## config.mk

```make
export PLATFORM = ihp-sg13g2
export DESIGN_NAME = axis_packet_rr_arbiter
export DESIGN_NICKNAME = d
export VERILOG_FILES = /design/src/rtl/axis_arb_pkg.sv /design/src/rtl/rr_grant_picker.sv /design/src/rtl/axis_packet_rr_arbiter.sv
export SDC_FILE = /design/constraint.sdc
export NUM_CORES = 1
export LEC_CHECK = 0
export BUFFER_PORTS_ARGS = -buffer_cell sg13g2_buf_4
export CAP_MARGIN = 20
export CORE_UTILIZATION = 48
export CTS_CLUSTER_DIAMETER = 80
export DETAILED_ROUTE_END_ITERATION = 8
export PLACE_DENSITY = 0.87
export RECOVER_POWER = 50
export SYNTH_ARGS = -nofsm -noshare
export SYNTH_HDL_FRONTEND = slang
export SYNTH_HIERARCHICAL = 1
export SYNTH_SLANG_ARGS = --single-unit
```

## constraint.sdc

```tcl
create_clock -name aclk -period 3.1 [get_ports aclk]
set_clock_uncertainty 0.05 [all_clocks]
set_input_delay 0.31 -clock aclk [delete_from_list [all_inputs] [get_ports aclk]]
set_output_delay 0.31 -clock aclk [all_outputs]
set_load 0.01 [all_outputs]
```

## src/rtl/axis_arb_pkg.sv

```systemverilog
// Shared types and constants for the AXI-Stream packet arbiter.
// Also used by the width-converter integration.
package axis_arb_pkg;

  typedef enum logic {
    ARB_IDLE,
    ARB_PASS
  } arb_state_e;

  localparam int AXIS_MAX_PKT_BEATS = 256;

  function automatic int src_w(input int n);
    return (n > 1) ? $clog2(n) : 1;
  endfunction

endpackage

```

## src/rtl/rr_grant_picker.sv

```systemverilog
// Combinational round-robin picker: first request at or after
// last_grant+1, wrapping modulo NUM_SRC.
module rr_grant_picker
  import axis_arb_pkg::*;
#(
  parameter int NUM_SRC = 4,
  localparam int SRC_W = src_w(NUM_SRC)
) (
  input  logic [NUM_SRC-1:0] req,
  input  logic [SRC_W-1:0]   last_grant,
  output logic [SRC_W-1:0]   grant,
  output logic               any_req
);

  logic [SRC_W-1:0] idx;

  always_comb begin
    grant   = last_grant;
    any_req = 1'b0;
    idx     = '0;
    for (int i = 1; i <= NUM_SRC; i++) begin
      idx = SRC_W'((int'(last_grant) + i) % NUM_SRC);
      if (!any_req && req[idx]) begin
        any_req = 1'b1;
        grant   = idx;
      end
    end
  end

endmodule

```

## src/rtl/axis_packet_rr_arbiter.sv

```systemverilog
// Packet-granular round-robin mux of NUM_SRC AXI-Stream sources
// onto one stream; grant held from first beat to TLAST.
module axis_packet_rr_arbiter
  import axis_arb_pkg::*;
#(
  parameter int NUM_SRC            = 4,
  parameter int C_AXIS_TDATA_WIDTH = 64,
  parameter int MAX_PKT_BEATS      = AXIS_MAX_PKT_BEATS,
  localparam int SRC_W = src_w(NUM_SRC)
) (
  input  logic                                  aclk,
  input  logic                                  areset,
  input  logic                                  arb_enable,
  input  logic [NUM_SRC-1:0]                    src_mask,
  input  logic [NUM_SRC*C_AXIS_TDATA_WIDTH-1:0] S_AXIS_TDATA,
  input  logic [NUM_SRC-1:0]                    S_AXIS_TVALID,
  input  logic [NUM_SRC-1:0]                    S_AXIS_TLAST,
  output logic [NUM_SRC-1:0]                    S_AXIS_TREADY,
  output logic [C_AXIS_TDATA_WIDTH-1:0]         M_AXIS_TDATA,
  output logic                                  M_AXIS_TVALID,
  output logic                                  M_AXIS_TLAST,
  output logic [SRC_W-1:0]                      M_AXIS_TUSER,
  input  logic                                  M_AXIS_TREADY,
  output logic [31:0]                           pkt_count,
  output logic                                  err_overlong
);

  localparam int BCW =
    (MAX_PKT_BEATS > 1) ? $clog2(MAX_PKT_BEATS) : 1;
  localparam logic [BCW-1:0] LAST_BEAT =
    BCW'(MAX_PKT_BEATS - 1);

  arb_state_e       state_q, state_d;
  logic [SRC_W-1:0] grant_q, last_grant_q, pick;
  logic [BCW-1:0]   beat_cnt_q;
  logic             any_req, hs, done, forced;
  logic             sel_valid, sel_last;

  logic [C_AXIS_TDATA_WIDTH-1:0] src_data [NUM_SRC];

  for (genvar k = 0; k < NUM_SRC; k++) begin : g_unpack
    assign src_data[k] =
      S_AXIS_TDATA[k*C_AXIS_TDATA_WIDTH +: C_AXIS_TDATA_WIDTH];
  end

  rr_grant_picker #(
    .NUM_SRC(NUM_SRC)
  ) u_pick (
    .req        (S_AXIS_TVALID & src_mask),
    .last_grant (last_grant_q),
    .grant      (pick),
    .any_req    (any_req)
  );

  assign sel_valid = S_AXIS_TVALID[grant_q];
  assign sel_last  = S_AXIS_TLAST[grant_q];
  assign forced    = (beat_cnt_q == LAST_BEAT);

  always_comb begin
    state_d       = state_q;
    M_AXIS_TDATA  = '0;
    M_AXIS_TVALID = 1'b0;
    M_AXIS_TLAST  = 1'b0;
    M_AXIS_TUSER  = '0;
    S_AXIS_TREADY = '0;
    err_overlong  = 1'b0;
    hs            = 1'b0;
    done          = 1'b0;
    unique case (state_q)
      ARB_IDLE: begin
        if (arb_enable && any_req) state_d = ARB_PASS;
      end
      ARB_PASS: begin
        M_AXIS_TVALID          = sel_valid;
        M_AXIS_TDATA           = src_data[grant_q];
        M_AXIS_TUSER           = grant_q;
        M_AXIS_TLAST           = sel_last | forced;
        S_AXIS_TREADY[grant_q] = M_AXIS_TREADY;
        hs   = sel_valid & M_AXIS_TREADY;
        done = hs & M_AXIS_TLAST;
        err_overlong = done & forced & ~sel_last;
        if (done) state_d = ARB_IDLE;
      end
    endcase
  end

  always_ff @(posedge aclk) begin
    if (areset) begin
      state_q      <= ARB_IDLE;
      grant_q      <= '0;
      last_grant_q <= SRC_W'(NUM_SRC - 1);
      beat_cnt_q   <= '0;
      pkt_count    <= '0;
    end else begin
      state_q <= state_d;
      if (state_q == ARB_IDLE && state_d == ARB_PASS) begin
        grant_q    <= pick;
        beat_cnt_q <= '0;
      end else if (hs && !done) begin
        beat_cnt_q <= beat_cnt_q + 1'b1;
      end
      if (done) begin
        last_grant_q <= grant_q;
        pkt_count    <= pkt_count + 32'd1;
      end
    end
  end

endmodule

```

==> out/qor.yml, run 1 <==
status: "finished, final reports clean"
antenna_cells: 0
ys_ff_latch: 45
vias: 5529
wire_per_inst_um: 37.41
grt_max_degree: 9
wl_metal2_um: 17550
synth_area_um2: 8334
htreeDepth: 3
min_path_type: "in -> reg"
die_area_um2: 27810
pwr_density_cell_nw_per_um2: 117.1
grt_overflow: 0
cts_inserted_buffers: 9
ctsResizeCount: 0
synth_ff_type: "dfrbpq_1"
hold_viol_final: 0
ys_seq_area_frac: 0.2645
timing.final.crit_share: 0.7786
root_buffer: "buf_4"
synth_top_area_share: 0.3018
yosysMostFrequentCell: "and2_1"
drtIter0Drc: 416
dr.pass1.iters: 4
setup_violations: 0
ys_warn_count: 4
cap_violations: 0
utilization: 0.8263
clock_latency_ns: 0.23
syn2layout_area_growth_pct: 66.99
die_width_um: 166.8
grt_pass1_vias: 5438
cp_cell_sequence: "buf_1, buf_1, buf_1, buf_1, mux4_1, and2_1, buf_4"
cts_sinks: 45
wl_metal4_um: 1172
arrival_ns: 2.05
nWellTaps: 0
grt_pass1_wl_um: 49170
critical_path_required_ns: 2.74
end_kind: "primary output"
critPathMostFrequentCell: "buf_1"
cts_setup_buffers: 0
synth_area_leader_cell: "mux4_1"
cts_tree: "built"
synthTopCellsByCount: "and2_1 (81), mux4_1 (66), dfrbpq_1 (45), inv_1 (40)"
max_freq_mhz: 414.3
totalWireLength_um: 34380
synthTopCellsByArea: "mux4_1 (30%), dfrbpq_1 (26%), and2_1 (8.8%), a21o_1 (4.9%), a21oi_1 (3.9%)"
critPathSlowestCell: "buf_1"
fp.dieH_um: 166.8
irDropWorstVdd_uv: 2520
rsz0062_at_grt: "false"
totalPowerFinal_uw: 1629
whs_path_depth: 2
place.detailed.hpwl_um: 31730
cp-start-kind: "flop"
min_period_ns: 2.414
drive_gt1_frac: 0.3645
critPathBufInv: 5
path_class: "reg -> out"
finalSetupTns_ns: 0
clockBufferDepth: 2
routed-wl-metal3_um: 15610
worst-path-stages: 7
fp-row-count: 34
syn_avg_cell_area_um2: 17.22
cts_hold_buf: 0
clkTransAtPathRegs_ns: 0.05
critPathTopFamily: "buffers and inverters"
io_pins: 377
nFillCells: 658
maxSlewViolCount: 0
gp_congestion: 0.7311
antenna_found_initial: 0
ant_nets: 0
post_drt_via_cell_ratio: 6.016
initial_utilization: 0.4948
drv_fanout: 0
reg2reg_depth: 9
power.leakage_uw: 0.3156
drc: 0
tightest_slew_ns: 0.4918
synth.distinct_cells: 30
layout.nets: 1190
port_buffers: 376
track_usage: 0.1639
timing.slew.headroom: 0.8039
cp_max_fo: 8
design.core.area_um2: 16840
cpPeakStageDelay_ns: 0.35
synth_cells: 484
==> cell usage in the layout (no fill, tap or decap), types with 10 or more instances in the layout <==
master / synthesis / routed
nand2_1: 10 / 10
a21oi_1: 36 / 37
buf_4: 4 / 335
and2_1: 81 / 81
buf_1: 23 / 78
nand3_1: 36 / 36
dlygate4sd2_1: 0 / 19
a21o_1: 32 / 32
dfrbpq_1: 45 / 45
inv_1: 40 / 43
nor2_1: 18 / 18
tiehi: 1 / 45
and4_1: 10 / 10
mux4_1: 66 / 66
mux2_1: 10 / 10
==> power breakdown <==
group	total (µW)	switching [µW]	internal, µW
clock network	238	128	110
logic	602	201	401
registers	789	3.47	785
total	1630	332	1300
==> flip-flops by register name, summed over array words and instances, names as in the netlist <==
name and count:
beat_cnt_q 8, grant_q 2, last_grant_q 2, pkt_count 32, state_q 1
==> logic make-up after synthesis <==
| logic type | count (synthesis) | synth area share |
|---|---|---|
| other cells | 1 | 0.0008709 |
| simple gates | 193 | 0.2164 |
| compound gates | 80 | 0.1056 |
| mux | 76 | 0.3235 |
| flops | 45 | 0.2645 |
| xor+xnor | 5 | 0.008709 |
| buf+inv | 84 | 0.08034 |
==> per-stage QoR <==
| stage | area [µm²] | setup slack, ns | std cells | hold slack [ns] |
|---|---|---|---|---|
| finish | 13920 | 0.6864 | 919 | 0.1791 |
| global route | 13920 | 0.5765 | 919 | 0.1625 |
| CTS | 14150 | 0.6941 | 919 | 0.1695 |
| detailed placement | 14000 | 0.9526 | 907 | 0.2542 |
| global placement | 14000 | 1.031 | 907 | 0.2224 |
| floorplan | 8653 | 1.767 | 528 | 0.2101 |
==> final timing paths <==
path	from	slack (ns)	endpoint
min reg2reg	beat_cnt_q[7]	0.26	beat_cnt_q[7]
min	areset	0.18	pkt_count[25]
max reg2reg	state_q	0.95	pkt_count[4]
max	grant_q[0]	0.69	M_AXIS_TDATA[41]
==> metal layers <==
| metal | share of wire | global-route usage | vias to the layer above |
|---|---|---|---|
| Metal5 | 0.0013 | 0.0008836 | - |
| Metal4 | 0.034 | 0.006524 | 2 |
| Metal3 | 0.45 | 0.2551 | 201 |
| Metal2 | 0.51 | 0.4118 | 2620 |
| Metal1 | - | - | 2706 |
==> final cells by class <==
| type | count | area (µm²) | share of cell area |
|---|---|---|---|
| clock buffer | 9 | 130.6 | 0.009387 |
| clock inverter | 3 | 16.33 | 0.001173 |
| inverter | 40 | 217.7 | 0.01565 |
| multi-input combinational | 354 | 5447 | 0.3914 |
| sequential | 45 | 2205 | 0.1584 |
| tie | 45 | 326.6 | 0.02347 |
| timing repair buffer | 423 | 5574 | 0.4005 |
No activity file was read; power rests on OpenSTA's default activity.
==> run 2, diff against run 1 <==
--- a/config.mk
+++ b/config.mk
@@ -7,10 +7,10 @@
 export LEC_CHECK = 0
 export BUFFER_PORTS_ARGS = -buffer_cell sg13g2_buf_4
 export CAP_MARGIN = 20
-export CORE_UTILIZATION = 48
+export CORE_UTILIZATION = 45
 export CTS_CLUSTER_DIAMETER = 80
 export DETAILED_ROUTE_END_ITERATION = 8
-export PLACE_DENSITY = 0.87
+export PLACE_DENSITY = 0.82
 export RECOVER_POWER = 50
 export SYNTH_ARGS = -nofsm -noshare
 export SYNTH_HDL_FRONTEND = slang
==> constraint.sdc (replaced) <==
create_clock -name aclk -period 2.3 [get_ports aclk]
set_clock_uncertainty 0.05 [all_clocks]
set_input_delay 0.23 -clock aclk [delete_from_list [all_inputs] [get_ports aclk]]
set_output_delay 0.23 -clock aclk [all_outputs]
set_load 0.01 [all_outputs]
==> out/qor.yml, run 2 (same netlist as run 1, synthesis figures left out) <==
grt_pass1_wl_um: 48090  # -2.2%
setup_violations: 0  # unchanged
p_sw_frac: 0.2062  # +0.002359
layout.nets: 1192  # +0.17%
whs_path_depth: 2  # unchanged
drv_fanout: 0  # unchanged
clkTransAtPathRegs_ns: 0.04  # about the same
status: "finished, final reports clean"
arrival_ns: 1.87  # -0.18 ns
track_usage: 0.1546  # -0.009334
p_clk_frac: 0.147  # about the same
power.leakage_uw: 0.3742  # +19%
internal_power_uw: 1744  # +35%
cts_hold_buf: 0  # unchanged
hold_end: "pkt_count[3]"
cp_max_fo: 8  # unchanged
design.core.area_um2: 17910  # +6.3%
place.detailed.hpwl_um: 32180  # +1.4%
irDropWorstVdd_uv: 1808  # -28%
reg2reg_from: "grant_q[0]"
timing.slew.headroom: 0.7950  # -0.008881
wire_per_inst_um: 37.93  # +1.4%
min_path_type: "in -> reg"
initial_utilization: 0.4653  # -0.02948
htreeDepth: 3  # unchanged
min_period_ns: 2.153
grt_max_degree: 9  # unchanged
fp-row-count: 35  # +2.9%
timing.final.crit_share: 0.9361
clock_latency_ns: 0.23  # about the same
seq_power_share: 0.485  # about the same
critical_path_required_ns: 2.02  # -0.72 ns
drive_gt1_frac: 0.3605  # -0.004049
cp-start-kind: "flop"
ant_nets: 0  # unchanged
path_class: "reg -> out"
cts_inserted_buffers: 9  # unchanged
port_buffers: 376  # unchanged
ctsResizeCount: 0  # unchanged
utilization: 0.7788  # -0.04751
largest_reg_flops: 32  # unchanged
drc: 0  # unchanged
gp_congestion: 0.5839  # -20%
pwr_density_cell_nw_per_um2: 157.6  # +35%
drtIter0Drc: 364  # -13%
max_freq_mhz: 464.4
reg_top3: "pkt_count x32, beat_cnt_q x8"
syn2layout_area_growth_pct: 67.36
finalWorstSetupSlack_ns: 0.1469  # -0.5395 ns
antenna_cells: 0  # unchanged
hold_viol_final: 0  # unchanged
finalSetupTns_ns: 0  # unchanged
cts_tree: "built"
rsz0062_at_grt: "false"
maxSlewViolCount: 0  # unchanged
cts_setup_buffers: 0  # unchanged
place_ws_ns: 0.3990  # -0.5536 ns
p_switching_uw: 453.2  # +36%
antenna_found_initial: 0  # unchanged
io_pins: 377  # unchanged
final_common_cell: "buf_4"
cap_violations: 0  # unchanged
tightest_slew_ns: 0.5141  # +0.02227 ns
mostFrequentLayoutCells: "buf_4 (329), and2_1 (81), buf_1 (77)"
cts_sinks: 45  # unchanged
vias: 5437  # -1.7%
grt_overflow: 0  # unchanged
reg2reg_depth: 7  # -2
totalWireLength_um: 34940  # +1.6%
r2r-end: "pkt_count[5]"
grt_pass1_vias: 5441  # +0.055%
root_buffer: "buf_4"
clockBufferDepth: 2  # unchanged
r2r_setup_slack_ns: 0.37  # -0.58 ns
pwr-share-comb: 0.368  # -0.002
end_kind: "primary output"
die_width_um: 171.1  # +2.6%
hold_start: "areset"
fp.dieH_um: 171.1  # +2.6%
regMostFlops: "pkt_count"
dr.pass1.iters: 5  # +1
die_area_um2: 29270  # +5.2%
nWellTaps: 0  # unchanged
post_drt_via_cell_ratio: 5.903  # -1.9%
-- run 2: changes by cell type in the layout (fill, tap and decap cells not counted) --
cell,change
a21oi_1,-1
a21oi_2,+1
buf_1,-1
buf_2,+2
buf_4,-6
dlygate4sd2_1,+7
-- run 2: cell type report --
| class | count | area (µm²) |
|---|---|---|
| clock buffer | 9 | 130.6 |
| clock inverter | 3 | 16.33 |
| timing repair buffer | 425 | 5599 |
| fill | 765 | 3961 |
| multi-input combinational | 354 | 5452 |
| sequential | 45 | 2205 |
| tie | 45 | 326.6 |
| inverter | 40 | 217.7 |
-- run 2: worst max path at each step --
| stage | startpoint | to | slack (ns) | cells after the start |
|---|---|---|---|---|
| 6_report | grant_q[0] | M_AXIS_TDATA[4] | 0.15 | 6 |
| 3_3_place_gp | grant_q[0] | M_AXIS_TDATA[41] | 0.47 | 6 |
| 2_1_floorplan | beat_cnt_q[4] | pkt_count[7] | 1.02 | 8 |
| 5_1_grt | grant_q[0] | M_AXIS_TDATA[4] | 0.04 | 6 |
| 4_1_cts | grant_q[0] | M_AXIS_TDATA[41] | 0.14 | 6 |
| 3_5_place_dp | grant_q[0] | pkt_count[5] | 0.40 | 7 |
-- run 2: per-layer routing --
layer   global-route usage  vias up  wire [µm]
Metal5                   0        -          4
Metal3              0.2401      208      16020
Metal1                   -     2715          -
Metal2              0.3792     2512      17040
Metal4             0.01542        2       1873
-- run 2: critical path, cell delays in order, from the launching register on --
cell and delay (ns):
dfrbpq_1 0.29, buf_1 0.23, buf_1 0.28, buf_1 0.35, mux4_1 0.31, and2_1 0.09, buf_4 0.08
-- run 2: power groups by stage --
stage	Sequential (µW)	Clock [µW]	Combinational, µW
2_1_floorplan	1080	0	397
3_3_place_gp	1080	0	795
6_report	1070	323	809
3_5_place_dp	1080	0	820
5_1_grt	1060	360	850
4_1_cts	1070	333	822
-- run 2: per-stage QoR --
stage,total power [µW],cell area (µm²),cells,hold WS [ns]
2_1_floorplan,1473,8653,528,0.2101
3_3_place_gp,1875,14020,909,0.2225
3_5_place_dp,1900,14020,909,0.2408
4_1_cts,2220,14170,921,0.08622
5_1_grt,2275,13950,921,0.07264
6_report,2198,13950,921,0.09544
==> run 3, diff against run 2 <==
--- a/config.mk
+++ b/config.mk
@@ -10,6 +10,7 @@
 export CORE_UTILIZATION = 45
 export CTS_CLUSTER_DIAMETER = 80
 export DETAILED_ROUTE_END_ITERATION = 8
+export MAX_ROUTING_LAYER = Metal4
 export PLACE_DENSITY = 0.82
 export RECOVER_POWER = 50
 export SYNTH_ARGS = -nofsm -noshare
==> out/qor.yml, run 3 (same netlist as run 1, synthesis figures left out) <==
cap_violations: 0  # unchanged
wl_metal4_um: 1656  # -12%
grt_pass1_vias: 5519  # +1.4%
utilization: 0.7788  # unchanged
grt_max_degree: 9  # unchanged
design.core.area_um2: 17910  # unchanged
dr.pass1.iters: 5  # unchanged
die_width_um: 171.1  # unchanged
grt_pass1_wl_um: 48250  # +0.35%
root_buffer: "buf_4"
rsz0062_at_grt: "false"
syn2layout_area_growth_pct: 67.36  # unchanged
final_area_um2: 13950  # unchanged
wire_per_inst_um: 37.99  # +0.15%
critPathMostFrequentCell: "buf_1"
cp_max_fo: 8  # unchanged
initial_utilization: 0.4653  # unchanged
drv_fanout: 0  # unchanged
reg2reg_from: "grant_q[0]"
cts_hold_buf: 0  # unchanged
whs_path_depth: 2  # unchanged
final_common_cell: "buf_4"
arrival_ns: 1.86  # about the same
hold_start: "areset"
cts_sinks: 45  # unchanged
track_usage: 0.2138  # +0.05920
min_path_type: "in -> reg"
reg_top3: "pkt_count x32, beat_cnt_q x8"
clkTransAtPathRegs_ns: 0.04  # about the same
pwr_density_cell_nw_per_um2: 157.5  # about the same
ctsResizeCount: 0  # unchanged
critPathBufInv: 4  # unchanged
cts_setup_buffers: 0  # unchanged
critPathSlowestCell: "buf_1"
finalSetupTns_ns: 0  # unchanged
largest_reg_flops: 32  # unchanged
power.leakage_uw: 0.3742  # unchanged
fp.dieH_um: 171.1  # unchanged
antenna_cells: 0  # unchanged
clock_latency_ns: 0.23  # about the same
finalHoldWorstSlack_ns: 0.09627  # +0.0008293 ns
end_kind: "primary output"
clockBufferDepth: 2  # unchanged
fp-row-count: 35  # unchanged
timing.slew.headroom: 0.7959  # +0.0009000
place.detailed.hpwl_um: 32180  # unchanged
irDropWorstVdd_uv: 1806  # -0.10%
antenna_found_initial: 0  # unchanged
drc: 0  # unchanged
layout.nets: 1192  # unchanged
hold_end: "pkt_count[3]"
path_class: "reg -> out"
htreeDepth: 3  # unchanged
post_dp_cell_area_um2: 14020  # unchanged
setup_violations: 0  # unchanged
vias: 5412  # -0.46%
totalWireLength_um: 34990  # +0.15%
hold_viol_final: 0  # unchanged
port_buffers: 376  # unchanged
post_drt_via_cell_ratio: 5.876  # -0.46%
max_freq_mhz: 467.8  # +0.71%
cts_tree: "built"
wl_metal2_um: 17310  # +1.6%
ant_nets: 0  # unchanged
cp-start-kind: "flop"
timing.final.crit_share: 0.9295  # -0.006639
die_area_um2: 29270  # unchanged
reg2reg_depth: 7  # unchanged
cts_inserted_buffers: 9  # unchanged
cpPeakStageDelay_ns: 0.35  # about the same
critical_path_required_ns: 2.02  # about the same
regMostFlops: "pkt_count"
mostFrequentLayoutCells: "buf_4 (329), and2_1 (81), buf_1 (77)"
grt_overflow: 0  # unchanged
io_pins: 377  # unchanged
nFillCells: 765  # unchanged
min_period_ns: 2.138  # -0.01527 ns
nWellTaps: 0  # unchanged
drtIter0Drc: 396  # +8.8%
status: "finished, final reports clean"
r2r_setup_slack_ns: 0.38  # about the same
critPathTopFamily: "buffers and inverters"
routed-wl-metal3_um: 16020  # about the same
cp_cell_sequence: "buf_1, buf_1, buf_1, mux4_1, and2_1, buf_4"
gp_congestion: 0.7574  # +30%
r2r-end: "pkt_count[5]"
tightest_slew_ns: 0.5118  # -0.002256 ns
drive_gt1_frac: 0.3605  # unchanged
maxSlewViolCount: 0  # unchanged
==> run 3: how the worst max path moves through the flow <==
stage	from	end	cells after the start
5_1_grt	grant_q[0]	M_AXIS_TDATA[4]	6
3_5_place_dp	grant_q[0]	pkt_count[5]	7
2_1_floorplan	beat_cnt_q[4]	pkt_count[7]	8
4_1_cts	grant_q[0]	M_AXIS_TDATA[41]	6
6_report	grant_q[0]	M_AXIS_TDATA[41]	6
3_3_place_gp	grant_q[0]	M_AXIS_TDATA[41]	6
==> run 3: stage by stage <==
step	setup WS, ns	power, µW	cells
3_5_place_dp	0.3990	1900	909
2_1_floorplan	1.019	1473	528
6_report	0.1621	2197	921
3_3_place_gp	0.4720	1875	909
5_1_grt	0.04071	2273	921
4_1_cts	0.1414	2220	921
==> run 3: metal layers <==
layer	part of all wire	vias up	track usage
Metal3	0.46	177	0.2417
Metal2	0.49	2518	0.3757
Metal5	0	-	-
Metal4	0.047	0	0.01588
Metal1	-	2717	-
==> run 3: final cells by class <==
cell class	instances	area, µm²	area share
clock buffer	9	130.6	0.009366
clock inverter	3	16.33	0.001171
inverter	40	217.7	0.01561
multi-input combinational	354	5452	0.3909
sequential	45	2205	0.1581
tie	45	326.6	0.02342
timing repair buffer	425	5599	0.4015
==> run 3: worst register-to-register path, stage delays in order, from the launching register on <==
cell and delay (ns):
dfrbpq_1 0.29, buf_1 0.22, mux2_1 0.17, nand2b_1 0.13, a221oi_1 0.45, buf_1 0.26, nand3_1 0.13, a21oi_1 0.10
==> run 3: report_power, final <==
group | switching, µW | internal (µW)
Clock | 174 | 148
Sequential | 6.79 | 1060
Combinational | 272 | 538
